$ cat config.mk
export PLATFORM = asap7
export DESIGN_NAME = delta_mem_arbiter
export DESIGN_NICKNAME = d
export VERILOG_FILES = /design/src/rtl/mfcc_pkg.sv /design/src/rtl/delta_mem_arbiter_rr_pick3.sv /design/src/rtl/delta_mem_arbiter.sv
export SDC_FILE = /design/constraint.sdc
export NUM_CORES = 1
export LEC_CHECK = 0
export BUFFER_PORTS_ARGS = -buffer_cell BUFx2_ASAP7_75t_R
export CORE_ASPECT_RATIO = 0.5
export CORE_UTILIZATION = 40
export CORNER = BC
export DETAILED_ROUTE_END_ITERATION = 12
export MAX_ROUTING_LAYER = M5
export PLACE_DENSITY = 0.89
export SLEW_MARGIN = 20
export SYNTH_ARGS = -nofsm -noshare
export SYNTH_HDL_FRONTEND = slang
export SYNTH_SLANG_ARGS = --single-unit
$ cat constraint.sdc
# times in ps, capacitances in fF
create_clock -name clk -period 520 [get_ports clk]
set_clock_uncertainty 15 [all_clocks]
set_input_delay 26 -clock clk [delete_from_list [all_inputs] [get_ports clk]]
set_output_delay 26 -clock clk [all_outputs]
set_load 2 [all_outputs]
$ cat src/rtl/mfcc_pkg.sv
// Shared definitions for the cepstral coefficient RAM arbiter.
// Latency: none (package only).
// Backpressure: n/a.
package mfcc_pkg;

    localparam int NUM_REQ        = 3;
    localparam int DEF_DATA_WIDTH = 32;
    localparam int DEF_ADDR_WIDTH = 10;
    localparam int DEF_MAX_HOLD   = 15;
    localparam int HOLD_W         = 4;

    // Arbiter FSM encodings
    localparam logic [0:0] ST_IDLE = 1'b0;
    localparam logic [0:0] ST_OWN  = 1'b1;

    typedef logic [1:0] port_idx_t;

    // Next port in round-robin order, wrapping 2 -> 0.
    function automatic port_idx_t rr_next(input port_idx_t idx);
        return (idx >= 2'd2) ? 2'd0 : idx + 2'd1;
    endfunction

endpackage

$ cat src/rtl/delta_mem_arbiter_rr_pick3.sv
// Combinational round-robin picker for three requesters.
// Latency: purely combinational, zero cycles.
// Backpressure: none; masked-off requesters are simply skipped.
// Ports: i_req/i_mask select candidates, i_last is the previous winner
//        (scan starts just after it), o_gnt/o_idx is the winner, o_any
//        says whether any candidate was found.
module rr_pick3
    import mfcc_pkg::*;
(
    input  logic [NUM_REQ-1:0] i_req,
    input  logic [NUM_REQ-1:0] i_mask,
    input  port_idx_t          i_last,
    output logic [NUM_REQ-1:0] o_gnt,
    output port_idx_t          o_idx,
    output logic               o_any
);

    logic [NUM_REQ-1:0] w_cand;
    port_idx_t          w_scan;

    always_comb begin
        w_cand = i_req & ~i_mask;
        o_gnt  = '0;
        o_idx  = '0;
        o_any  = 1'b0;
        w_scan = rr_next(i_last);
        // First candidate at or after last+1 wins; i_last itself is
        // visited last so it ends up lowest priority.
        for (int k = 0; k < NUM_REQ; k++) begin
            if (!o_any && w_cand[w_scan]) begin
                o_any         = 1'b1;
                o_idx         = w_scan;
                o_gnt[w_scan] = 1'b1;
            end
            w_scan = rr_next(w_scan);
        end
    end

endmodule

$ cat src/rtl/delta_mem_arbiter.sv
// Round-robin owner arbiter for the single-port cepstral coefficient RAM.
// Latency: grant one cycle after request in IDLE; zero-bubble handover; read data one cycle after access.
// Backpressure: non-owners are stalled by withholding gnt; hold watchdog forces release after MAX_HOLD contended cycles.
// Ports: req/lock/we_i/addr_i/wdata_i per requester (packed, port i at slice i),
//        gnt one-hot registered grant, rvalid/rdata_o read return,
//        timeout_o watchdog pulse, mem_* RAM-side interface.
module delta_mem_arbiter
    import mfcc_pkg::*;
#(
    parameter int DATA_WIDTH = DEF_DATA_WIDTH,
    parameter int ADDR_WIDTH = DEF_ADDR_WIDTH,
    parameter int MAX_HOLD   = DEF_MAX_HOLD
)(
    input  logic                          clk,
    input  logic                          rst_n,
    input  logic [NUM_REQ-1:0]            req,
    input  logic [NUM_REQ-1:0]            lock,
    input  logic [NUM_REQ-1:0]            we_i,
    input  logic [NUM_REQ*ADDR_WIDTH-1:0] addr_i,
    input  logic [NUM_REQ*DATA_WIDTH-1:0] wdata_i,
    output logic [NUM_REQ-1:0]            gnt,
    output logic [NUM_REQ-1:0]            rvalid,
    output logic [DATA_WIDTH-1:0]         rdata_o,
    output logic                          timeout_o,
    output logic                          mem_en,
    output logic                          mem_we,
    output logic [ADDR_WIDTH-1:0]         mem_addr,
    output logic [DATA_WIDTH-1:0]         mem_wdata,
    input  logic [DATA_WIDTH-1:0]         mem_rdata
);

    localparam logic [HOLD_W-1:0] HOLD_LIM = HOLD_W'(MAX_HOLD);

    logic [0:0]          r_state;
    port_idx_t           r_owner;
    port_idx_t           r_last;
    logic [HOLD_W-1:0]   r_hold;
    logic [NUM_REQ-1:0]  r_gnt;
    logic [NUM_REQ-1:0]  r_rvalid;

    logic                w_owning;
    logic                w_owner_req;
    logic                w_owner_lock;
    logic                w_other;
    logic                w_force;
    logic                w_release;
    logic                w_arb;
    logic [NUM_REQ-1:0]  w_mask;
    logic [NUM_REQ-1:0]  w_pick_gnt;
    port_idx_t           w_pick_idx;
    logic                w_pick_any;

    assign w_owning     = (r_state == ST_OWN);
    assign w_owner_req  = w_owning && req[r_owner];
    assign w_owner_lock = w_owning && lock[r_owner];
    // Any requester other than the current owner is waiting.
    assign w_other      = |(req & ~r_gnt);

    // Watchdog fires in the cycle the contended hold count hits the limit;
    // ownership is dropped at the end of that cycle regardless of lock.
    assign w_force   = w_owning && w_other && (r_hold == HOLD_LIM);
    assign w_release = w_owning && (w_force || (!w_owner_req && !w_owner_lock));
    assign w_arb     = !w_owning || w_release;

    // The outgoing owner is never a candidate in the handover decision.
    assign w_mask = w_owning ? r_gnt : '0;

    rr_pick3 u_pick (
        .i_req  (req),
        .i_mask (w_mask),
        .i_last (r_last),
        .o_gnt  (w_pick_gnt),
        .o_idx  (w_pick_idx),
        .o_any  (w_pick_any)
    );

    // RAM-side mux: only the granted port with its request high reaches the RAM.
    always_comb begin
        mem_en    = 1'b0;
        mem_we    = 1'b0;
        mem_addr  = '0;
        mem_wdata = '0;
        for (int i = 0; i < NUM_REQ; i++) begin
            if (r_gnt[i] && req[i]) begin
                mem_en    = 1'b1;
                mem_we    = we_i[i];
                mem_addr  = addr_i[i*ADDR_WIDTH +: ADDR_WIDTH];
                mem_wdata = wdata_i[i*DATA_WIDTH +: DATA_WIDTH];
            end
        end
    end

    always_ff @(posedge clk or negedge rst_n) begin
        if (!rst_n) begin
            r_state  <= ST_IDLE;
            r_owner  <= '0;
            r_last   <= 2'd2;
            r_hold   <= '0;
            r_gnt    <= '0;
            r_rvalid <= '0;
        end else begin
            // Read return is tagged with the port that issued it, so a
            // grant change on the same edge does not misroute the data.
            r_rvalid <= (mem_en && !mem_we) ? r_gnt : '0;

            if (w_arb) begin
                r_hold <= '0;
                if (w_pick_any) begin
                    r_state <= ST_OWN;
                    r_owner <= w_pick_idx;
                    r_last  <= w_pick_idx;
                    r_gnt   <= w_pick_gnt;
                end else begin
                    r_state <= ST_IDLE;
                    r_gnt   <= '0;
                end
            end else begin
                r_hold <= w_other ? r_hold + 4'd1 : '0;
            end
        end
    end

    assign gnt       = r_gnt;
    assign rvalid    = r_rvalid;
    assign rdata_o   = (|r_rvalid) ? mem_rdata : '0;
    assign timeout_o = w_force;

endmodule
# Word-level counts from Yosys, hierarchy flattened
# Index checks and enable logic that the tools add are counted.
[classes]
n_addsub = 4
magnitude_cmp = 10
n_eq_ne = 1
muxes = 47
bitwise_logic = 6
reduce_logical = 26
[ops]
columns = ["cell", "n"]
rows = [
  ["32-bit 2-to-1 mux", 4],
  ["10-bit 2-to-1 mux", 3],
  ["1-bit 2-to-1 mux", 18],
  ["3-bit 2-to-1 mux", 6],
  ["1-bit logical AND", 15],
  ["2-bit by 3-bit less-than comparator with 1-bit output (second input constant)", 4],
  ["2-bit 2-to-1 mux", 6],
  ["1-bit binary-select mux with 2-bit select", 5],
  ["4-bit 2-to-1 mux", 2],
  ["2-bit by 1-bit adder with 2-bit output (second input constant)", 3],
  ["3-bit bitwise AND", 2],
  ["1-bit demux with 2-bit select", 3],
  ["2-bit by 1-bit >= comparator with 1-bit output (second input constant)", 3],
  ["2-bit >= comparator (second input constant)", 3],
  ["1-bit logical NOT", 6],
  ["3-bit inverter", 2],
  ["3-bit OR", 2],
  ["3-bit OR reduction", 2],
  ["4-bit by 1-bit adder with 4-bit output (second input constant)", 1],
  ["4-bit equality test (second input constant)", 1],
  ["1-bit logical OR", 2],
  ["2-bit AND reduction", 1],
]
[word_totals]
ff_bits = 15
in_bits = 169

# Longest topological paths before layout
# Gate-level depths: netlist of the first run.
[depth]
depth_word = 13
ltp_mapped = 7

# Cells and area by module
# Synthesis of the first run repeated with hierarchy kept, for this count alone.
[unflattened]
cells_unflattened = 234
hier_area_um2 = 27.775
[by_module_without_submodules]
columns = ["mod", "n_inst", "cells_each", "area_each_um2", "seq_area_each_um2"]
rows = [
  ["delta_mem_arbiter", 1, 215, 25.952, 5.307],
  ["rr_pick3", 1, 19, 1.822, 0.000],
]

# Worst setup path before layout of the first run
# Ideal clock, no wire load.
[synth_path]
path_type = "flip-flop to output port"
start = "reg r_gnt[0] (netlist: gnt[0])"
end = "out mem_addr[0]"
arrival_time_ps = 154.8
path_slack_ps = 324.2
stages_incl_launch_ff = 8
path_buffers = 3
cell_sequence = "DFFASRHQNx1 BUFx6f INVx6 OA211x2 BUFx6f BUFx6f AO221x1 OA21x2"
[synth_between]
elab_chain_len = 4
[synth_lines]
columns = ["item", "line_no", "rtl"]
rows = [
  ["start: declaration", "delta_mem_arbiter.sv:38", "logic [NUM_REQ-1:0] r_gnt;"],
  ["start signal: assignment", "delta_mem_arbiter.sv:112", "r_gnt <= w_pick_gnt;"],
  ["1-bit logical AND", "delta_mem_arbiter.sv:84", "if (r_gnt[i] && req[i]) begin"],
  ["10-bit 2-to-1 mux (3 in series)", "delta_mem_arbiter.sv:84", ""],
  ["end: declaration", "delta_mem_arbiter.sv:27", "output logic [ADDR_WIDTH-1:0] mem_addr,"],
]
# Every way passes these cells.

# Worst setup path after layout of the first run
[layout_path]
start = "reg r_gnt[2] (netlist: gnt[2])"
end = "out mem_wdata[18]"
[layout_between]
elab_chain_len = 2
[layout_lines]
columns = ["item", "line_no", "rtl"]
rows = [
  ["1-bit logical AND", "delta_mem_arbiter.sv:84", ""],
  ["32-bit 2-to-1 mux", "delta_mem_arbiter.sv:84", ""],
  ["end: declaration", "delta_mem_arbiter.sv:28", "output logic [DATA_WIDTH-1:0] mem_wdata,"],
]
# Every way passes these cells.

==> flow_summary.json, run 1 <==
{
  "ant_nets": 0,
  "synth_area_um2": 28.48,
  "dp_slack_ps": 256.8,
  "crit_type": "reg -> out",
  "ys_top_cells_by_count": "49 x OA21x2, 46 x AO221x1, 37 x AND2x2",
  "port_buffers": 251,
  "comb_power_share_pct": 79.0,
  "synthFlopType": "DFFASRHQNx1",
  "maxCapViolations": 0,
  "antennaDiodeCount": 0,
  "grt_pass1_vias": 3491,
  "vias_per_cell": 7.205,
  "h-tree-depth": 1,
  "cts_root_buf": "BUFx4",
  "initial_core_util_pct": 42.27,
  "nFillCells": 389,
  "timing.slew.headroom_pct": 28.43,
  "whs_ps": 0.1504,
  "drive_above_1_share_pct": 73.75,
  "async_flop_share_pct": 100.0,
  "synth_warnings": 1,
  "die_h_um": 7.966,
  "regArea_um2": 5.307,
  "finalSetupTns_ps": 0,
  "worst_hold_path_type": "in -> async",
  "num_vias": 3761,
  "p_leak_uw": 0.02722,
  "cp.required_ps": 479,
  "crit_path_max_fanout": 43,
  "grt_use_total_pct": 15.96,
  "drc": 0,
  "maxSlewViolCount": 0,
  "ys_types": 30,
  "synth_comb_area_leader": "compound AO/OA/AOI/OAI gates",
  "crit_arrival_ps": 269,
  "r2r_cells": 4,
  "wl_um": 1211,
  "final_hold_viol_count": 0,
  "avgSynthCellArea_um2": 0.1217,
  "fin_ws_ps": 209.9,
  "grt_setup_unrepaired": "no",
  "yosysTopAreaCell": "AO221x1",
  "worst_slew_pin_slew_ps": 229.0,
  "core_um2": 67.36,
  "syn_inst": 234,
  "multi_input_area_um2": 19.95,
  "fin_crit_ps": 310.1,
  "p_sw_uw": 211.8,
  "die_area_um2": 111.0,
  "layout.nets": 650,
  "yosysSeqAreaShare_pct": 18.64,
  "synth_simple_gate_area_share_pct": 19.61,
  "dr.pass1.iters": 4,
  "power_frac_seq_pct": 13.9,
  "clock_latency_ps": 37,
  "cts_sinks": 14,
  "powerDensity_mw_per_mm2": 10770,
  "synth_seq_cells": 14,
  "yosys-top-cells-area": "AO221x1 24%, DFFASRHQNx1 19%, OA21x2 18%",
  "setup_viol": 0,
  "power_uw": 504.7,
  "rows": 21,
  "synth_top_area_share_pct": 23.55,
  "cts_tree": "built",
  "fmax_mhz": 3225,
  "drt_iter0_markers": 157,
  "status": "complete, no violations",
  "cts_buffer_depth": 2,
  "routabilityCongestion": 0.7846,
  "numCtsBuffers": 3,
  "yosys.cell_count.top_type": "OA21x2",
  "synthXorXnorAreaFrac_pct": 0.5632,
  "worst_ir_drop_vdd_mv": 2.909,
  "io_pins": 252,
  "avgRoutedWirePerCell_um": 2.320,
  "ff2ff_setup_slack_ps": 323,
  "area_delta_synth_final_pct": 64.51,
  "grt_first_pass_wirelength_um": 1723,
  "p_int_uw": 292.9,
  "p_clk_share_pct": 7.1,
  "dp_hpwl_um": 1018,
  "fp.dieW_um": 13.93,
  "finalCritPeriodShare_pct": 59.63,
  "synth-compound-area-share_pct": 49.87,
  "synthAdderAreaFrac_pct": 0,
  "start_kind": "flop",
  "clk_pin_slew_worst_paths_ps": 13,
  "endpoint_kind": "output port",
  "grt_max_degree": 46,
  "power.share.switching_pct": 41.97,
  "grt.overflow.total": 0
}
-- registers in the layout (all words and copies together) (netlist names) --
name and flops:
r_state 1, gnt 3, r_last 1, rvalid 3, r_hold 4, r_owner 2
-- kinds of logic after synthesis --
group / Yosys count
AND/OR/NAND/NOR: 62
AO/OA/AOI/OAI: 116
XOR/XNOR: 1
other: 1
buffers and inverters: 40
flip-flops: 14
-- final timing paths --
| kind | start | endpoint |
|---|---|---|
| max | gnt[2] | mem_wdata[18] |
| min | rst_n | r_hold[1] |
| max reg2reg | r_hold[0] | r_owner[0] |
| min reg2reg | r_hold[3] | r_hold[3] |
| max in group asynchronous | rst_n | r_last[1] |
| min in group clk | we_i[2] | rvalid[0] |
-- through the flow --
step | area (µm²) | utilization (%) | std cells
2_1_floorplan | 29.04 | - | 247
3_3_place_gp | 46.15 | 68.51 | 515
3_5_place_dp | 46.15 | 68.51 | 515
4_1_cts | 46.85 | 69.55 | 522
5_1_grt | 46.85 | 69.55 | 522
6_report | 46.85 | 69.55 | 522
-- worst max-delay path, cell delays in order, from the launching register on --
cell and delay, ps:
DFFASRHQNx1 54, INVx2 16, NAND2x1 94, OA21x2 36, BUFx2 16
-- per-layer routing --
metal  up-vias  wire [µm]  GRT usage (%)
M4         204        215          4.991
M5           0        232          11.70
M3         484        461          21.00
M6           0          0              -
M2        1700        302          23.80
M1        1373          -              -
M7           -          0              -
-- cells in the final DEF, fill, tap and decap left out --
cell type	Yosys	final
BUFx2	12	254
BUFx8	0	1
OR3x1	3	3
AO22x2	1	1
AOI22x1	1	1
INVx6	1	1
INVx2	2	2
OA21x2	49	49
AO22x1	1	1
AO221x1	46	46
AO21x1	8	8
AND3x1	9	9
TIEHIx1	1	14
OA211x2	1	1
OAI21x1	5	5
DFFASRHQNx1	14	14
OA221x2	1	1
AOI21x1	1	1
AND2x4	1	1
OR4x1	1	1
AND4x1	1	1
NAND2x1	7	7
XOR2x2	1	1
AOI221x1	1	1
INVx1	12	12
AND2x2	37	37
NOR3x1	1	1
BUFx4	0	3
OR2x2	2	2
AO32x1	1	1
-- what timing repair did --
item / in CTS / in global routing
hold endpoints to repair: 17 / 0
hold buffers: 3 / 0
setup buffers: 0 / 0
resized for setup: 0 / 0
-- area by class of cell --
cell class	instances	area share, %
tie	14	1.307
tap	42	2.614
clock buffer	4	1.027
sequential	14	11.33
timing repair buffer	254	39.53
inverter	15	1.618
multi-input combinational	179	42.58
-- power by group through the flow --
stage	logic, µW	registers (µW)	clock network [µW]
6_report	399	70.1	35.8
3_3_place_gp	395	70.4	0
2_1_floorplan	292	65.2	0
4_1_cts	399	69.9	35.8
3_5_place_dp	397	70.7	0
5_1_grt	414	70.9	37.1
(Power assumes the default switching activity.)
==> inputs of run 2 (changes only) <==
CORE_UTILIZATION = 37   (was 40)
PLACE_DENSITY = 0.83   (was 0.89)
clock period = 300 ps   (was 520 ps; I/O delays follow)
==> run 2 against run 1 <==
  * The run now ends with hold timing unresolved
  * Sequential share of layout area shrank 0.070 points
  * Design area increased by 0.62%
  * Die area grew 6.5%
  * Via count shrank 0.11%
  * Count of clock-buffer cells in the layout unchanged
  * Total power is 73% higher
  * Register-to-register slack worse by 220 ps
  * Wire length fell by 2.1%
  * Setup slack lost 200 ps
  * Global-route usage down 1.2 points
  * Clock power grew 74%
  * Combinational power rose by 73%
  * Critical path type unchanged
==> flow_summary.json, run 2 (same netlist as run 1, synthesis figures left out) <==
{
  "largest_reg_flops": 4,
  "finalSetupTns_ps": 0,
  "drt_iter0_markers": 154,
  "crit_family": "compound AO/OA/AOI/OAI gates",
  "powerDensity_mw_per_mm2": 18560,
  "final_hold_viol_count": 1,
  "violations": "hold timing",
  "core_um2": 73.45,
  "dr_wl_m3_um": 455,
  "crit_path_top_delay_cell": "DFFASRHQNx1",
  "die_area_um2": 118.2,
  "worst_slew_pin_slew_ps": 137.4,
  "cts_sinks": 14,
  "cp.required_ps": 270,
  "num_vias": 3757,
  "cp_cell_sequence": "INVx6 -> OA211x2 -> AO221x1 -> OA21x2 -> BUFx2",
  "crit_buf_inv": 2,
  "place_inst": 518,
  "status": "complete, but fails checks",
  "drive_above_1_share_pct": 73.91,
  "p_leak_uw": 0.02743,
  "ant_nets": 0,
  "port_buffers": 251,
  "whs_ps": -0.05541,
  "layout_common_cells": "256 x BUFx2, 49 x OA21x2, 46 x AO221x1, 37 x AND2x2",
  "clock_latency_ps": 37,
  "ctsResizeCount": 0,
  "crit_type": "reg -> out",
  "maxCapViolations": 0,
  "post-route-util_pct": 64.17,
  "fmax_mhz": 3477,
  "wl_m4_um": 174,
  "wl_m2_um": 340,
  "regMostFlops": "r_hold",
  "grt_max_degree": 46,
  "maxSlewViolCount": 0,
  "grt_first_pass_wirelength_um": 1739,
  "rows": 22,
  "avgRoutedWirePerCell_um": 2.249,
  "stdcell_count": 527,
  "timing.slew.headroom_pct": 57.05,
  "vias_per_cell": 7.129,
  "antennaDiodeCount": 0,
  "wl_um": 1185,
  "cp_slowest_stage_delay_ps": 66,
  "grt_pass1_vias": 3509,
  "area_delta_synth_final_pct": 65.54,
  "drc": 0,
  "h-tree-depth": 1,
  "fp.dieW_um": 14.41,
  "fin_crit_ps": 287.6,
  "crit_arrival_ps": 258,
  "worst_hold_path_type": "in -> async",
  "initial_core_util_pct": 38.77,
  "layout.nets": 653,
  "r2r_start": "r_hold[0]",
  "final_common_cell": "BUFx2",
  "setup_viol": 0,
  "clk_pin_slew_worst_paths_ps": 14,
  "numCtsBuffers": 3,
  "grt_use_total_pct": 14.75,
  "grt_setup_unrepaired": "no",
  "cts_tree": "built",
  "dp_hpwl_um": 997.4,
  "io_pins": 252,
  "worst_ir_drop_vdd_mv": 5.317,
  "die_h_um": 8.203,
  "grt.overflow.total": 0,
  "dr.pass1.iters": 5,
  "cts_root_buf": "BUFx4",
  "routabilityCongestion": 0.6364,
  "crit_path_max_fanout": 43,
  "nFillCells": 433,
  "endpoint_kind": "output port",
  "cts_buffer_depth": 2,
  "start_kind": "flop",
  "finalCritPeriodShare_pct": 95.87,
  "startpoint": "gnt[0]"
}
[run 2: cell count changes in the layout (fill, tap and decap cells not counted)]
cell and delta:
BUFx2 +2, BUFx3 +1
[run 2: per-stage QoR]
stage | setup slack, ps | instance area (µm²) | power, µW
global route | 9.051 | 47.14 | 906.0
floorplan | 115.2 | 29.04 | 618.8
finish | 12.40 | 47.14 | 874.7
detailed placement | 60.84 | 46.29 | 812.3
CTS | 18.95 | 47.14 | 877.3
global placement | 61.76 | 46.29 | 808.4
[run 2: power by group]
group | total [µW] | internal [µW] | switching [µW]
Combinational | 691 | 381 | 310
Clock | 62.2 | 38.8 | 23.4
Sequential | 121 | 89.6 | 31.7
[run 2: worst register-to-register path, delay by kind of cell, from the launching register on]
kind / cells / stage delay (ps)
AO/OA/AOI/OAI: 2 / 52
flip-flops: 1 / 54
AND/OR/NAND/NOR: 2 / 59
[run 2: final cells by class]
type / instances / area, µm² / area share [%]
multi-input cells: 179 / 19.95 / 42.31
repair buffers: 257 / 18.75 / 39.78
clock buffers: 4 / 0.4811 / 1.021
tie cells: 14 / 0.6124 / 1.299
well taps: 44 / 1.283 / 2.722
flip-flops and latches: 14 / 5.307 / 11.26
inverters: 15 / 0.7582 / 1.608
[run 2: path summary, 6_finish.rpt]
kind	slack [ps]	end	depth (start not counted)
max	12	mem_wdata[16]	5
min	-0.06	r_hold[1]	4
max reg2reg	108	r_owner[0]	4
min reg2reg	36	r_hold[2]	2
max in group asynchronous	243	r_last[1]	4
min in group clk	4	r_state	4
[run 2: timing repair]
action                                 4_1_cts  5_1_grt
setup buffers                                0        0
setup endpoints to repair                    0        0
endpoints found under the hold margin       17        0
hold buffers                                 5        0
[run 2: metal layers]
layer / GRT usage [%] / up-vias / part of all wire, %
M1: - / 1379 / -
M2: 22.49 / 1727 / 29
M3: 18.99 / 452 / 38
M4: 3.508 / 199 / 15
M5: 12.01 / 0 / 18
M6: - / 0 / 0
M7: - / - / 0
==> inputs of run 3 (changes only) <==
--- a/constraint.sdc
+++ b/constraint.sdc
@@ -5,2 +5,2 @@
 set_output_delay 15 -clock clk [all_outputs]
-set_load 2 [all_outputs]
+set_load 1 [all_outputs]
==> run 3 against run 2 <==
  * The flow now finishes without violations
  * Cell count unchanged
  * Hold slack better by 2.0 ps
  * Largest cell class unchanged
  * First-iteration DRC count down 3.9%
  * Core utilization unchanged
  * Critical path type unchanged
  * Non-clock buffer count unchanged
  * Setup slack better by 5.2 ps
  * Sequential power about the same
  * Combinational power down 6.7%
  * Maximum frequency up 1.9%
  * Design area unchanged
  * Via count up 0.72%
  * Count of clock-buffer cells in the layout unchanged
==> flow_summary.json, run 3 (same netlist as run 1, synthesis figures left out) <==
{
  "dr.pass1.iters": 4,
  "finalSetupTns_ps": 0,
  "fp.dieW_um": 14.41,
  "setup_viol": 0,
  "vias_per_cell": 7.180,
  "crit_path_max_fanout": 43,
  "multi_input_area_um2": 19.95,
  "rows": 22,
  "port_buffers": 251,
  "worst_ir_drop_vdd_mv": 5.452,
  "final_common_cell": "BUFx2",
  "die_h_um": 8.203,
  "grt_use_total_pct": 14.69,
  "endpoint_kind": "output port",
  "io_pins": 252,
  "largest_reg_flops": 4,
  "powerDensity_mw_per_mm2": 17590,
  "ant_nets": 0,
  "crit_family": "compound AO/OA/AOI/OAI gates",
  "regArea_um2": 5.307,
  "antennaDiodeCount": 0,
  "cp.required_ps": 270,
  "core_um2": 73.45,
  "power_uw": 829.0,
  "clock_latency_ps": 37,
  "worst_slew_pin_slew_ps": 141.2,
  "wl_um": 1187,
  "crit_buf_inv": 2,
  "fin_ws_ps": 17.64,
  "grt_pass1_vias": 3477,
  "fmax_mhz": 3542,
  "cts_tree": "built",
  "maxSlewViolCount": 0,
  "dp_slack_ps": 63.82,
  "grt_max_degree": 46,
  "cp_cell_sequence": "INVx6 -> OA211x2 -> AO221x1 -> OA21x2 -> BUFx2",
  "p_leak_uw": 0.02743,
  "cts_root_buf": "BUFx4",
  "nFillCells": 412,
  "drt_iter0_markers": 148,
  "initial_core_util_pct": 38.77,
  "regMostFlops": "r_hold",
  "num_vias": 3784,
  "layout.nets": 653,
  "layout_common_cells": "256 x BUFx2, 49 x OA21x2, 46 x AO221x1, 37 x AND2x2",
  "numCtsBuffers": 3,
  "dp_hpwl_um": 995.2,
  "start_kind": "flop",
  "clk_pin_slew_worst_paths_ps": 14,
  "crit_path_top_delay_cell": "DFFASRHQNx1",
  "cts_setup_buffers": 0,
  "finalCritPeriodShare_pct": 94.12,
  "grt_setup_unrepaired": "no",
  "ctsResizeCount": 0,
  "final_hold_viol_count": 0,
  "grt_first_pass_wirelength_um": 1743,
  "crit_type": "reg -> out",
  "timing.slew.headroom_pct": 55.88,
  "routabilityCongestion": 0.6495,
  "fin_crit_ps": 282.4,
  "worst_hold_path_type": "in -> async",
  "area_delta_synth_final_pct": 65.54,
  "status": "complete, no violations",
  "cts_buffer_depth": 2,
  "crit_arrival_ps": 252,
  "cts_sinks": 14,
  "drive_above_1_share_pct": 73.91,
  "h-tree-depth": 1,
  "grt.overflow.total": 0,
  "die_area_um2": 118.2,
  "maxCapViolations": 0,
  "postCtsHoldBufs": 5,
  "avgRoutedWirePerCell_um": 2.252,
  "cp_slowest_stage_delay_ps": 65,
  "drc": 0
}
run 3: cell counts in the layout (fill, tap and decap cells not counted):
Identical to the previous run, type by type.
run 3: path summary, 6_finish.rpt:
path / startpoint / endpoint / slack [ps] / cells past startpoint
max: gnt[0] / mem_wdata[17] / 18 / 5
min: rst_n / r_hold[1] / 2 / 4
max reg2reg: r_hold[0] / r_owner[0] / 107 / 4
min reg2reg: r_hold[2] / r_hold[2] / 36 / 2
max in group asynchronous: rst_n / r_last[1] / 243 / 4
min in group clk: req[0] / r_state / 3 / 4
run 3: through the flow:
stage	hold WS [ps]	instance area, µm²	util [%]	instances
CTS	0.3400	47.14	64.17	527
floorplan	-25.79	29.04	-	247
global route	2.391	47.14	64.17	527
detailed placement	5.107	46.29	63.02	518
finish	1.911	47.14	64.17	527
global placement	5.222	46.29	63.02	518
run 3: cell type report:
cell class / count / share of cell area (%)
Clock buffer: 4 / 1.021
Inverter: 15 / 1.608
Multi-Input combinational cell: 179 / 42.31
Sequential cell: 14 / 11.26
Tap cell: 44 / 2.722
Tie cell: 14 / 1.299
Timing Repair Buffer: 257 / 39.78
run 3: routing by layer:
metal  global-route usage [%]  wire length (µm)
M4                      2.978               165
M6                          -                 0
M2                      23.09               342
M3                      18.96               467
M5                      11.65               211
M7                          -                 0
run 3: worst reg2reg max path: stages (launching register included):
cell and delay [ps]:
DFFASRHQNx1 54, OR4x1 38, AO22x2 29, NAND2x1 21
AO32x1 23
run 3: report_power, final:
part | switching, µW | internal [µW]
sequential | 31.4 | 89.6
combinational | 266 | 380
clock | 24.1 | 38.8
total | 321 | 508
